<file path="src/rtl/seq_mult_skip_if.sv">
// Operand/result handshake bundle for seq_mult_skip: operands flow from the
// source (master) into the multiplier (slave), products flow back.
interface seq_mult_skip_if #(
  parameter int WIDTH = 16
);
  localparam int CW = $clog2(WIDTH + 1);

  logic               in_valid;
  logic               in_ready;
  logic [WIDTH-1:0]   a;
  logic [WIDTH-1:0]   b;
  logic               is_signed;
  logic               out_valid;
  logic               out_ready;
  logic [2*WIDTH-1:0] product;
  logic [CW-1:0]      cycles;

  modport master (
    output in_valid, a, b, is_signed, out_ready,
    input  in_ready, out_valid, product, cycles
  );

  modport slave (
    input  in_valid, a, b, is_signed, out_ready,
    output in_ready, out_valid, product, cycles
  );
endinterface

</file>
<file path="src/rtl/seq_mult_skip.sv">
// Sequential shift-add multiplier working on operand magnitudes, with a sign fix-up
// at the end, accumulator writes only on set multiplier bits and optional early exit.
module seq_mult_skip #(
  parameter int WIDTH      = 16,
  parameter int EARLY_TERM = 1,
  parameter int CW         = $clog2(WIDTH + 1)
) (
  input  logic           clk,
  input  logic           rst,
  seq_mult_skip_if.slave bus
);

  localparam int PW = 2 * WIDTH;

  localparam logic [1:0] S_IDLE = 2'd0;
  localparam logic [1:0] S_RUN  = 2'd1;
  localparam logic [1:0] S_DONE = 2'd2;

  localparam logic [CW-1:0] CNT_LAST = CW'(WIDTH);
  localparam logic [CW-1:0] CNT_ONE  = {{(CW-1){1'b0}}, 1'b1};

  logic [1:0]       state_r;
  logic [PW-1:0]    mcand_r;
  logic [PW-1:0]    acc_r;
  logic [PW-1:0]    product_r;
  logic [WIDTH-1:0] mplier_r;
  logic [CW-1:0]    cnt_r;
  logic [CW-1:0]    cycles_r;
  logic             neg_r;

  logic [WIDTH-1:0] abs_a_s;
  logic [WIDTH-1:0] abs_b_s;
  logic             neg_s;
  logic [PW-1:0]    add_s;
  logic [PW-1:0]    acc_next_s;
  logic [PW-1:0]    prod_next_s;
  logic [WIDTH-1:0] mplier_next_s;
  logic [CW-1:0]    cnt_next_s;
  logic             last_s;

  assign bus.in_ready  = (state_r == S_IDLE) && rst;
  assign bus.out_valid = (state_r == S_DONE);
  assign bus.product   = product_r;
  assign bus.cycles    = cycles_r;

  // Operand magnitudes, next-step datapath values and the RUN exit condition.
  always_comb begin
    abs_a_s       = bus.a;
    abs_b_s       = bus.b;
    neg_s         = 1'b0;
    add_s         = acc_r + mcand_r;
    acc_next_s    = acc_r;
    mplier_next_s = mplier_r >> 1;
    cnt_next_s    = cnt_r + CNT_ONE;

    if (bus.is_signed) begin
      neg_s = bus.a[WIDTH-1] ^ bus.b[WIDTH-1];
      // The most negative value negates to itself, which is the correct unsigned magnitude.
      if (bus.a[WIDTH-1]) begin
        abs_a_s = -bus.a;
      end else begin
        abs_a_s = bus.a;
      end
      if (bus.b[WIDTH-1]) begin
        abs_b_s = -bus.b;
      end else begin
        abs_b_s = bus.b;
      end
    end else begin
      neg_s = 1'b0;
    end

    if (mplier_r[0]) begin
      acc_next_s = add_s;
    end else begin
      acc_next_s = acc_r;
    end

    if (neg_r) begin
      prod_next_s = -acc_next_s;
    end else begin
      prod_next_s = acc_next_s;
    end

    last_s = (cnt_next_s == CNT_LAST) ||
             ((EARLY_TERM != 0) && (mplier_next_s == {WIDTH{1'b0}}));
  end

  // Control FSM and datapath registers; the accumulator is written only on set multiplier bits.
  always_ff @(posedge clk or negedge rst) begin
    if (!rst) begin
      state_r   <= S_IDLE;
      mcand_r   <= {PW{1'b0}};
      acc_r     <= {PW{1'b0}};
      product_r <= {PW{1'b0}};
      mplier_r  <= {WIDTH{1'b0}};
      cnt_r     <= {CW{1'b0}};
      cycles_r  <= {CW{1'b0}};
      neg_r     <= 1'b0;
    end else begin
      case (state_r)
        S_IDLE: begin
          if (bus.in_valid) begin
            mcand_r  <= {{WIDTH{1'b0}}, abs_a_s};
            mplier_r <= abs_b_s;
            neg_r    <= neg_s;
            acc_r    <= {PW{1'b0}};
            cnt_r    <= {CW{1'b0}};
            state_r  <= S_RUN;
          end
        end
        S_RUN: begin
          if (mplier_r[0]) begin
            acc_r <= add_s;
          end
          mcand_r  <= {mcand_r[PW-2:0], 1'b0};
          mplier_r <= mplier_next_s;
          cnt_r    <= cnt_next_s;
          if (last_s) begin
            product_r <= prod_next_s;
            cycles_r  <= cnt_next_s;
            state_r   <= S_DONE;
          end
        end
        S_DONE: begin
          if (bus.out_ready) begin
            state_r <= S_IDLE;
          end
        end
        default: begin
          state_r <= S_IDLE;
        end
      endcase
    end
  end

endmodule

</file>
<file path="src/flat_wrapper.sv">
// flat-port wrapper written by rule: the top's interface ports become plain ports
module seq_mult_skip_flat 
#(
  parameter int WIDTH      = 16,
  parameter int EARLY_TERM = 1,
  parameter int CW         = $clog2(WIDTH + 1)
)
  (clk, rst, bus_in_valid, bus_a, bus_b, bus_is_signed, bus_out_ready, bus_in_ready, bus_out_valid, bus_product, bus_cycles);
  seq_mult_skip_if #(.WIDTH(WIDTH)) bus_i ();
  input  logic clk;
  input  logic rst;
  input wire logic [$bits(bus_i.in_valid)-1:0] bus_in_valid;
  input wire logic [$bits(bus_i.a)-1:0] bus_a;
  input wire logic [$bits(bus_i.b)-1:0] bus_b;
  input wire logic [$bits(bus_i.is_signed)-1:0] bus_is_signed;
  input wire logic [$bits(bus_i.out_ready)-1:0] bus_out_ready;
  output wire logic [$bits(bus_i.in_ready)-1:0] bus_in_ready;
  output wire logic [$bits(bus_i.out_valid)-1:0] bus_out_valid;
  output wire logic [$bits(bus_i.product)-1:0] bus_product;
  output wire logic [$bits(bus_i.cycles)-1:0] bus_cycles;
  assign bus_i.in_valid = bus_in_valid;
  assign bus_i.a = bus_a;
  assign bus_i.b = bus_b;
  assign bus_i.is_signed = bus_is_signed;
  assign bus_i.out_ready = bus_out_ready;
  assign bus_in_ready = bus_i.in_ready;
  assign bus_out_valid = bus_i.out_valid;
  assign bus_product = bus_i.product;
  assign bus_cycles = bus_i.cycles;
  seq_mult_skip #(.WIDTH(WIDTH), .EARLY_TERM(EARLY_TERM), .CW(CW)) u_core (.clk(clk), .rst(rst), .bus(bus_i));
endmodule
</file>
<file path="config.mk">
export PLATFORM = ihp-sg13g2
export DESIGN_NAME = seq_mult_skip_flat
export DESIGN_NICKNAME = d
export VERILOG_FILES = /design/src/rtl/seq_mult_skip_if.sv /design/src/rtl/seq_mult_skip.sv /design/src/flat_wrapper.sv
export SDC_FILE = /design/constraint.sdc
export NUM_CORES = 1
export LEC_CHECK = 0
export ABC_AREA = 1
export BUFFER_PORTS_ARGS = -buffer_cell sg13g2_buf_2
export CAP_MARGIN = 25
export CORE_ASPECT_RATIO = 2
export CORE_MARGIN = 24
export CORE_UTILIZATION = 46
export CTS_CLUSTER_DIAMETER = 100
export CTS_CLUSTER_SIZE = 4
export DETAILED_ROUTE_END_ITERATION = 7
export HOLD_SLACK_MARGIN = 0.12
export PLACE_DENSITY = 0.63
export SKIP_LAST_GASP = 1
export SYNTH_ARGS = -nofsm -noshare
export SYNTH_HDL_FRONTEND = slang
export SYNTH_SLANG_ARGS = --single-unit
</file>
<file path="constraint.sdc">
create_clock -name clk -period 6.25 [get_ports clk]
set_clock_uncertainty 0.1 [all_clocks]
set_input_delay 0.9375 -clock clk [delete_from_list [all_inputs] [get_ports clk]]
set_output_delay 0.9375 -clock clk [all_outputs]
set_load 0.03 [all_outputs]
</file>
==> metrics.md, run 1 <==
| Metric | Value |
|---|---|
| Synth area leader | dfrbpq_1 |
| Worst r2r src | u_core.mplier_r[0] |
| Fillers | 1,949 |
| Post-synth top area share | between 40% and 50% |
| Violated checks | max-fanout violations |
| Core area | 32,300 um2 |
| Min Tclk post-route | 3.32 ns |
| R2R setup slack | 2.93 ns |
| Critical Path Sink Type | flop |
| Via/cell ratio | between 5 and 6 |
| R2R cell count | 33 |
| Final setup fails | 0 |
| CTS Buffer Depth | 3 |
| Status | complete, but fails checks |
| DRC | 0 |
| First-pass GRT wire length | ~48,000 um |
| Max VDD drop | 0.00858 V |
| Initial antenna violation count | 0 |
| Setup TNS | 0 ns |
| Syn_area_per_cell | 12.8 um2 |
| Hold Buf Count CTS | 0 |
| Area growth syn-to-layout | 15.9% |
| Post-Synthesis Cells | between 1,000 and 1,500 |
| Post-route insts no fill | 1,345 |
| Wire length on Metal4 | 937 um |
| Crit-path max FO | 6 |
| Largest net degree at the start of global routing | 17 |
| Syn Nets | 1,219 |
| Reg-to-reg endpoint | u_core.bus.product[31] |
| GP Congestion | between 0.4 and 0.5 |
| CTS Root Cell | buf_8 |
| Via count | between 7,000 and 8,000 |
| Synth cell types | 32 |
| Vias in the first global route | between 7,000 and 8,000 |
| Routed Antenna Nets | 0 |
| Post-CTS Setup Repair Bufs | 0 |
| Wirelength, routed | 30,200 um |
| Max-fanout violation count | 1 |
| Register area share after synthesis | about two fifths |
| CTS tree | done |
| Unrepaired setup endpoints after global routing | no |
| Congestion Overflow GR | 0 |
| Final worst path period share | a little over half |
| Pins over their slew limit | 0 |
| DRT iter0 DRCs | 372 |
| Top Ports | 76 |
| Pleak | 1.01 uW |
| Max Cap Violations | 0 |
| H-tree Lvls | 5 |
| Metal3 routed WL | 11,900 um |
| Power Dens Cells | 274 nW/um2 |
| IO Port Bufs | 75 |
| Die W | 176 um |
| Cell mode on critical path | nand2_2 |
| Cts repair resizes | 0 |
| Post-DR wirelength/cell | 22.4 um |
| Storage element area | ~6100 um2 |
| Placed cells | 1,293 |
| Largest stage delay on the critical path | 0.24 ns |
| Die H | about 300 um |
| Nets | 1,381 |
| Clock latency on the worst-skew pair | 0.37 ns |
| Metal2 Wirelength | 17,300 um |
| TritonRoute pass-1 iters | 5 |
| N_diodes | 0 |
| DIE AREA | 53,600 um2 |
| CTS Buf Count | between 40 and 50 |
| Worst Setup Start Kind | flop |
| CTS sink count | 125 |
| Rows | 67 |
| Main area contributors after synthesis | dfrbpq_1 (41%), nand2_1 (13%), o21ai_1 (8.8%) |
| Max Freq | around 300 MHz |
| CTS clk-pin slew, worst paths | 0.02 ns |
| DP Wirelength | 24,000 um |
| Tap Count | 0 |
| CP max-delay cell | dfrbpq_1 |
| Crit Path Category | flop to flop |
| Critical Path RT | 6.39 ns |
| CP arrival | 3.47 ns |
| Yosys reg bits | 125 |
| Share of post-route cells with drive strength above 1 | 15.7% |
| All-Layer GR Usage | 7.68% |
| Final Hold Viols | 0 |
| Area of the multi-input gates | 7830 um2 |
| Hold/Removal Path Class | flop to flop |
| Crit path launch | u_core.mplier_r[0] |
| Initial core utilization | 46.7% |
| Synth Warn # | 1 |
| Slew margin rel. | 90.0% |
| Crit path capture | u_core.bus.product[31] |
| Area of the mapped netlist | 15,100 um2 |
| Worst-Margin Slew | 0.250 ns |
[worst min-delay path by stage]
stage | from | to | slack [ns] | depth (start not counted)
after CTS | u_core.bus.cycles[1] | u_core.bus.cycles[1] | 0.20 | 2
after global routing | u_core.bus.product[3] | u_core.bus.product[3] | 0.21 | 2
after floorplan | u_core.acc_r[31] | u_core.acc_r[31] | 0.18 | 2
after detailed placement | u_core.bus.cycles[1] | u_core.bus.cycles[1] | 0.19 | 2
after global placement | u_core.bus.cycles[0] | u_core.bus.cycles[0] | 0.18 | 2
final | u_core.bus.cycles[1] | u_core.bus.cycles[1] | 0.19 | 2
[critical path, delay by kind of cell, from the launching register on]
| kind | cells | cell delay [ns] |
|---|---|---|
| AND/OR/NAND/NOR | 30 | 2.43 |
| XOR/XNOR | 1 | 0.14 |
| AO/OA/AOI/OAI | 1 | 0.10 |
| flip-flops | 1 | 0.24 |
| buffers and inverters | 1 | 0.17 |
[where the power goes]
| group | internal (uW) | switching [uW] |
|---|---|---|
| Combinational | 679 | 1270 |
| Clock | 759 | 308 |
| Sequential | 1620 | 165 |
| Total | 3060 | 1740 |
[flip-flops by register name, summed over array words and instances (netlist names)]
signal,cells
u_core.cnt_r,5
u_core.bus.cycles,5
u_core.bus.product,32
u_core.state_r,2
u_core.acc_r,32
u_core.neg_r,1
u_core.mcand_r,32
u_core.mplier_r,16
[layer usage]
| metal | up-vias | GRT usage [%] | part of all wire, % |
|---|---|---|---|
| Metal4 | 0 | 0 | 3.1 |
| Metal3 | 169 | 10.9 | 40 |
| Metal1 | 4170 | - | - |
| Metal2 | 3446 | 20.9 | 57 |
| Metal5 | - | 0 | 0 |
[synth_stat cells]
library cell  count
nor4_1            3
nand3b_1          1
xnor2_1          52
nand2b_2          1
a21o_1            3
nor2b_2           2
buf_1            33
a22oi_1           5
nand4_1           1
nand3_1          68
and3_1            1
buf_2             3
buf_8             1
nor2_2           14
nor3_2            4
o21ai_1         147
xor2_1           16
nor2b_1           8
a21oi_1          71
or2_1             9
buf_4             6
and2_1            1
inv_2             4
nand2_2          61
nand2b_1         15
a21oi_2           1
nand2_1         263
nor2_1          118
nor3_1            5
dfrbpq_1        125
inv_1           138
mux2_1            2
[cell usage in the layout, fill, tap and decap left out, types with 2 or more instances in the layout]
master / instances
a21o_1: 3
a21oi_1: 71
a22oi_1: 5
buf_1: 79
buf_16: 16
buf_2: 75
buf_8: 33
dfrbpq_1: 125
inv_1: 141
inv_2: 4
mux2_1: 2
nand2_1: 263
nand2_2: 61
nand2b_1: 15
nand3_1: 68
nor2_1: 118
nor2_2: 14
nor2b_1: 8
nor2b_2: 2
nor3_1: 5
nor3_2: 4
nor4_1: 3
o21ai_1: 147
or2_1: 9
xnor2_1: 52
xor2_1: 16
[per-stage QoR]
stage | cell area, um2 | hold slack (ns) | worst slack [ns] | utilization, % | power [uW]
CTS | 17500 | 0.199 | 2.93 | 54.1 | 4830
global placement | 16000 | 0.182 | 2.97 | 49.4 | 3720
global route | 17500 | 0.212 | 2.52 | 54.1 | 5140
floorplan | 15100 | 0.178 | 3.44 | - | 3220
finish | 17500 | 0.195 | 2.93 | 54.1 | 4800
detailed placement | 16000 | 0.192 | 2.96 | 49.4 | 3750
[cell type report]
type	count	area share (%)
clock inverter	3	0.0933
clock buffer	49	8.59
multi-input combinational	872	44.7
timing repair buffer	154	7.16
inverter	142	4.46
sequential	125	35.0
[cells by family after synthesis]
| family | Yosys count | share of synthesized area, % |
|---|---|---|
| DFF | 125 | 40.5 |
| xor gates and xnor gates | 68 | 6.53 |
| buffers and inverters | 185 | 7.66 |
| AOI/OAI and AO/OA | 227 | 13.8 |
| and+or+nand+nor | 575 | 31.2 |
| muxes | 2 | 0.240 |
Power figures use the tool's default switching activity.
==> run 2, diff against run 1 <==
Clock period 6.25 ns to 3.4 ns, I/O delays scaled along.
==> metrics.md, run 2 (synthesis gave the netlist of run 1 again) <==
| Metric | Value |
|---|---|
| Slew margin rel. | 86.8% (was 90.0%) |
| Final setup fails | 0 (unchanged) |
| Routed Antenna Nets | 0 (unchanged) |
| Status | complete, but fails checks (unchanged) |
| Pleak | 0.998 uW (was 1.01 uW) |
| CP max-delay cell | dfrbpq_1 (unchanged) |
| Final worst path period share | 96.9% (was 53.1%) |
| Violated checks | max-fanout violations (unchanged) |
| CTS Buffer Depth | 3 (unchanged) |
| Via/cell ratio | 5.70 (was 5.79) |
| Rows | 67 (unchanged) |
| Layout Utilization | 55.1% (was 54.1%) |
| Vias in the first global route | 7,580 (was 7,527) |
| Final Hold Viols | 0 (unchanged) |
| Area growth syn-to-layout | 17.9% (was 15.9%) |
| Post-DR wirelength/cell | 22.0 um (was 22.4 um) |
| All-Layer GR Usage | 7.61% (was 7.68%) |
| Area of the multi-input gates | 7850 um2 (was 7830 um2) |
| Max-fanout violation count | 1 (unchanged) |
| DP Wirelength | 24,300 um (was 24,000 um) |
| Congestion Overflow GR | 0 (unchanged) |
| Largest net degree at the start of global routing | 17 (unchanged) |
| DRT iter0 DRCs | 448 (was 372) |
| CP arrival | 3.45 ns (was 3.47 ns) |
| Via count | 7,890 (was 7,785) |
| IO Port Bufs | 75 (unchanged) |
| Tap Count | 0 (unchanged) |
| CTS sink count | 125 (unchanged) |
| Power Dens Cells | 499 nW/um2 (was 274 nW/um2) |
| CTS clk-pin slew, worst paths | 0.02 ns (about the same) |
| Initial core utilization | 46.7% (unchanged) |
| Crit Path Category | flop to flop (unchanged) |
| Most common cell after layout, fill and taps aside | nand2_1 (unchanged) |
| H-tree Lvls | 5 (unchanged) |
| Max VDD drop | 0.0100 V (was 0.00858 V) |
| Die W | 176 um (unchanged) |
| Core area | 32,300 um2 (unchanged) |
| CTS Root Cell | buf_8 (unchanged) |
| Wirelength, routed | 30,400 um (was 30,200 um) |
| Hold/Removal Path Class | flop to flop (unchanged) |
| First-pass GRT wire length | 47,700 um (about the same) |
| Worst Setup Start Kind | flop (unchanged) |
| Pins over their slew limit | 0 (unchanged) |
| DRC | 0 (unchanged) |
| Cell mode on critical path | nand2_2 (unchanged) |
| Largest stage delay on the critical path | 0.22 ns (was 0.24 ns) |
| Nets | 1,420 (was 1,381) |
| Die H | 304 um (unchanged) |
| Storage element area | 6130 um2 (was 6120 um2) |
| CTS Buf Count | 49 (unchanged) |
| Commonest cells after routing, fill and taps aside | nand2_1 (260), o21ai_1 (147), inv_1 (140) (was nand2_1 (263), o21ai_1 (147), inv_1 (141)) |
| Top Ports | 76 (unchanged) |
| Critical Path Sink Type | flop (unchanged) |
| Fillers | 1,914 (was 1,949) |
| Hold Buf Count CTS | 0 (unchanged) |
| Initial antenna violation count | 0 (unchanged) |
| Min Tclk post-route | 3.30 ns (was 3.32 ns) |
| Max Cap Violations | 0 (unchanged) |
| TritonRoute pass-1 iters | 4 (was 5) |
| DIE AREA | 53,600 um2 (unchanged) |
| N_diodes | 0 (unchanged) |
| Unrepaired setup endpoints after global routing | yes (was no) |
| GP Congestion | 0.487 (was 0.496) |
| CTS tree | done (unchanged) |
| Worst-Margin Slew | 0.330 ns (was 0.250 ns) |
| Setup TNS | 0 ns (unchanged) |
| Clock latency on the worst-skew pair | 0.37 ns (about the same) |
| Max Freq | 303 MHz (was 301 MHz) |
| Crit-path max FO | 7 (was 6) |
| Share of post-route cells with drive strength above 1 | 16.0% (was 15.7%) |
| Final Power | 8890 uW (was 4800 uW) |
| Critical Path RT | 3.55 ns (was 6.39 ns) |
## run 2: cell types whose count changed in the layout (fill, tap and decap cells not counted), moves of 3 or more
cell      change
dfrbpq_1      -3
nand2_2       +3
nand2_1       -3
buf_1        +39
dfrbpq_2      +3
## run 2: report_power, final
part           switching [uW]  internal [uW]
registers                 310           2980
clock network             553           1390
logic                    2350           1300
## run 2: critical path: cells and delay by family, from the launching register on
family                 cells  cell delay (ns)
buffers and inverters      2             0.38
flip-flops                 1             0.22
AO/OA/AOI/OAI              2             0.29
AND/OR/NAND/NOR           27             2.20
## run 2: repair_timing
| action | 4_1_cts | 5_1_grt |
|---|---|---|
| endpoints found under the setup margin | 0 | 5 |
| gates resized for setup | 0 | 10 |
| hold endpoints to repair | 0 | 0 |
| setup buffers | 0 | 32 |
## run 2: through the flow
stage | worst slack, ns | cells | instance area (um2) | hold slack (ns)
detailed placement | 0.154 | 1300 | 16000 | 0.187
global placement | 0.183 | 1300 | 16000 | 0.181
floorplan | 0.586 | 1182 | 15100 | 0.178
CTS | 0.132 | 1352 | 17600 | 0.195
finish | 0.104 | 1384 | 17800 | 0.187
global route | -0.251 | 1384 | 17800 | 0.202
## run 2: area by class of cell
class	instances	share of cell area [%]
clock inverters	3	0.0916
flip-flops and latches	125	34.4
repair buffers	193	8.63
inverters	142	4.39
multi-input cells	872	44.1
clock buffers	49	8.44
## run 2: final timing paths
check                                      from                      to  slack (ns)  cells past startpoint
max                          u_core.mplier_r[0]  u_core.bus.product[31]        0.10                     31
min                        u_core.bus.cycles[1]    u_core.bus.cycles[1]        0.19                      2
max reg2reg                  u_core.mplier_r[0]  u_core.bus.product[31]        0.10                     31
min reg2reg                u_core.bus.cycles[1]    u_core.bus.cycles[1]        0.19                      2
max in group asynchronous                   rst         u_core.acc_r[8]        1.83                      5
min in group asynchronous                   rst  u_core.bus.product[24]        0.31                      1
## run 2: metal layers
| layer | wire length, um | up-vias | GRT usage (%) |
|---|---|---|---|
| Metal2 | 17500 | 3493 | 20.6 |
| Metal3 | 11900 | 141 | 10.8 |
| Metal4 | 943 | 0 | 0.0498 |
| Metal5 | 0 | - | 0 |
| Metal1 | - | 4256 | - |
==> run 3, diff against run 2 <==
Settings changed: ABC_AREA 1 to default, PLACE_DENSITY 0.63 to 0.62.
==> metrics.md, run 3 <==
| Metric | Value |
|---|---|
| Status | complete, but fails checks (unchanged) |
| Violated checks | max-fanout violations (unchanged) |
| Critical Path RT | 3.55 ns (about the same) |
| DRT iter0 DRCs | 745 (was 448) |
| Hold/Removal Path Class | flop to flop (unchanged) |
| Metal2 Wirelength | 23,000 um (was 17,500 um) |
| Final instance area | 19,200 um2 (was 17,800 um2) |
| Rows | 71 (was 67) |
| Synth top cells by count | dfrbpq_1 (125), o21ai_1 (117), nor2_1 (111) (was nand2_1 (263), o21ai_1 (147), inv_1 (138)) |
| Critical Path Sink Type | flop (unchanged) |
| Max-fanout violation count | 1 (unchanged) |
| Syn Nets | 1,289 (was 1,219) |
| Via count | 9,423 (was 7,890) |
| All-Layer GR Usage | 9.24% (was 7.61%) |
| Psw | 3990 uW (was 3220 uW) |
| Pins over their slew limit | 0 (unchanged) |
| Congestion Overflow GR | 0 (unchanged) |
| DIE AREA | 59,000 um2 (was 53,600 um2) |
| Initial antenna violation count | 0 (unchanged) |
| Vias in the first global route | 8,806 (was 7,580) |
| Tap Count | 0 (unchanged) |
| Register area share after synthesis | 35.9% (was 40.5%) |
| Hold WS | 0.199 ns (was 0.187 ns) |
| Yosys reg bits | 125 (unchanged) |
| H-tree Lvls | 5 (unchanged) |
| Core area | 36,500 um2 (was 32,300 um2) |
| IO Port Bufs | 75 (unchanged) |
| Clock power share | 19.3% (was 21.9%) |
| Int Power | 6230 uW (was 5680 uW) |
| Fillers | 2,187 (was 1,914) |
| Top Ports | 76 (unchanged) |
| TritonRoute pass-1 iters | 5 (was 4) |
| CTS Buf Count | 49 (unchanged) |
| Metal3 routed WL | 13,400 um (was 11,900 um) |
| DRC | 0 (unchanged) |
| N_diodes | 0 (unchanged) |
| CTS Root Cell | buf_8 (unchanged) |
| Wirelength, routed | 40,000 um (was 30,400 um) |
| Main synth FF type | dfrbpq_1 (unchanged) |
| Area of the mapped netlist | 17,100 um2 (was 15,100 um2) |
| Worst-Margin Slew | 0.357 ns (was 0.330 ns) |
| Share of post-route cells with drive strength above 1 | 10.2% (was 16.0%) |
| Initial core utilization | 46.8% (was 46.7%) |
| Area growth syn-to-layout | 12.6% (was 17.9%) |
| Most common cell after layout, fill and taps aside | dfrbpq_1 (was nand2_1) |
| Post-Synthesis Cells | 1,252 (was 1,182) |
| CTS clk-pin slew, worst paths | 0.03 ns (was 0.02 ns) |
| Placement Cell Area | 17,600 um2 (was 16,000 um2) |
| Clock latency on the worst-skew pair | 0.39 ns (was 0.37 ns) |
| Routed Antenna Nets | 0 (unchanged) |
| Syn_area_per_cell | 13.6 um2 (was 12.8 um2) |
| Max VDD drop | 0.00609 V (was 0.0100 V) |
| Max Freq | 316 MHz (was 303 MHz) |
| CTS Buffer Depth | 3 (unchanged) |
| Pleak | 1.17 uW (was 0.998 uW) |
| Crit Path Category | flop to flop (unchanged) |
| Sw Ratio | 39.1% (was 36.2%) |
| DP Wirelength | 31,900 um (was 24,300 um) |
| CTS sink count | 125 (unchanged) |
| Commonest cells after routing, fill and taps aside | dfrbpq_1 (125), buf_1 (124), o21ai_1 (117) (was nand2_1 (260), o21ai_1 (147), inv_1 (140)) |
| Post-DR wirelength/cell | 28.8 um (was 22.0 um) |
| GP Congestion | 0.508 (was 0.487) |
| CTS tree | done (unchanged) |
| Via/cell ratio | 6.78 (was 5.70) |
| Die H | 320 um (was 304 um) |
| Final Hold Viols | 0 (unchanged) |
| Post-synth top area share | 35.9% (was 40.5%) |
| Most frequent cell after synthesis | dfrbpq_1 (was nand2_1) |
| Worst Setup Start Kind | flop (unchanged) |
| Nets | 1,425 (was 1,420) |
| Crit-path max FO | 8 (was 7) |
| Final setup fails | 0 (unchanged) |
| Setup TNS | 0 ns (unchanged) |
| Reg power frac | 34.2% (was 37.0%) |
| Synth area leader | dfrbpq_1 (unchanged) |
| Slew margin rel. | 85.8% (was 86.8%) |
| Combinational power share | 46.4% (was 41.1%) |
| Max Cap Violations | 0 (unchanged) |
| Largest net degree at the start of global routing | 17 (unchanged) |
| Min Tclk post-route | 3.17 ns (was 3.30 ns) |
| Power Dens Cells | 532 nW/um2 (was 499 nW/um2) |
| Unrepaired setup endpoints after global routing | no (was yes) |
| CP arrival | 3.32 ns (was 3.45 ns) |
| Wire length on Metal4 | 3580 um (was 943 um) |
| Die W | 184 um (was 176 um) |
| Main area contributors after synthesis | dfrbpq_1 (36%), o21ai_1 (6.2%), xnor2_1 (6.0%) (was dfrbpq_1 (41%), nand2_1 (13%), o21ai_1 (8.8%)) |
| First-pass GRT wire length | 61,600 um (was 47,700 um) |
| Final worst path period share | 93.2% (was 96.9%) |
| Synth cell types | 34 (was 32) |
| Synth Warn # | 1 (unchanged) |
==> run 3: stage by stage <==
stage	cells	utilization [%]	setup WS (ns)	power, uW
3_5_place_dp	1327	48.3	0.153	8200
4_1_cts	1379	52.5	0.148	10200
3_3_place_gp	1327	48.3	0.225	8140
6_report	1389	52.7	0.231	10200
5_1_grt	1389	52.7	0.0122	10900
2_1_floorplan	1252	-	0.549	6840
==> run 3: what timing repair did <==
action,in CTS,in global routing
setup endpoints to repair,0,6
resized for setup,0,1
hold buffers,0,0
setup buffers,0,10
==> run 3: kinds of logic (layout without fill, tap and decap cells) <==
logic type / Yosys count / count (layout) / synth area share, %
flip-flops: 125 / 125 / 35.9
multiplexers: 14 / 14 / 1.49
buffers and inverters: 189 / 326 / 8.19
AND/OR/NAND/NOR: 494 / 494 / 25.9
XOR/XNOR: 114 / 114 / 9.70
AO/OA/AOI/OAI: 316 / 316 / 18.9
==> run 3: path summary, 6_finish.rpt <==
| kind | cells after the start | startpoint | slack (ns) | to |
|---|---|---|---|---|
| min reg2reg | 2 | u_core.bus.product[8] | 0.20 | u_core.bus.product[8] |
| min | 2 | u_core.bus.product[8] | 0.20 | u_core.bus.product[8] |
| max reg2reg | 18 | u_core.acc_r[1] | 0.23 | u_core.bus.product[31] |
| max in group asynchronous | 5 | rst | 1.96 | u_core.mplier_r[14] |
| min in group asynchronous | 2 | rst | 0.47 | u_core.acc_r[29] |
| max | 18 | u_core.acc_r[1] | 0.23 | u_core.bus.product[31] |
==> run 3: layer usage <==
metal	track usage (%)	share of wire, %	up-vias
Metal3	10.6	33	405
Metal5	0	0.010	-
Metal4	1.11	9.0	2
Metal2	27.2	58	4328
Metal1	-	-	4688
==> run 3: worst max-delay path, stage by stage, from the launching register on <==
cell	delay, ns
dfrbpq_1	0.17
buf_1	0.16
and2_1	0.13
a221oi_1	0.04
buf_2	0.11
or4_1	0.28
a221oi_1	0.21
or2_1	0.19
a21oi_2	0.05
nor3_2	0.19
nand3b_1	0.15
or4_1	0.23
o21ai_1	0.19
o21ai_1	0.09
buf_4	0.10
a21o_1	0.21
nor4_2	0.19
or4_1	0.12
nand4_1	0.09
==> run 3: power groups by stage <==
stage,Clock (uW),Sequential [uW],Combinational [uW]
after detailed placement,0,3520,4680
after floorplan,0,3370,3470
after global placement,0,3510,4630
after CTS,1990,3510,4700
final,1980,3500,4740
after global routing,2080,3580,5240
==> run 3: final cells by class <==
type                            instances  area, um2  share of cell area (%)
Multi-Input combinational cell        938       9550                    49.7
Sequential cell                       125       6120                    31.9
Timing Repair Buffer                  204       1640                    8.52
Clock buffer                           49       1500                    7.83
Inverter                               70        381                    1.98
Clock inverter                          3       16.3                  0.0850
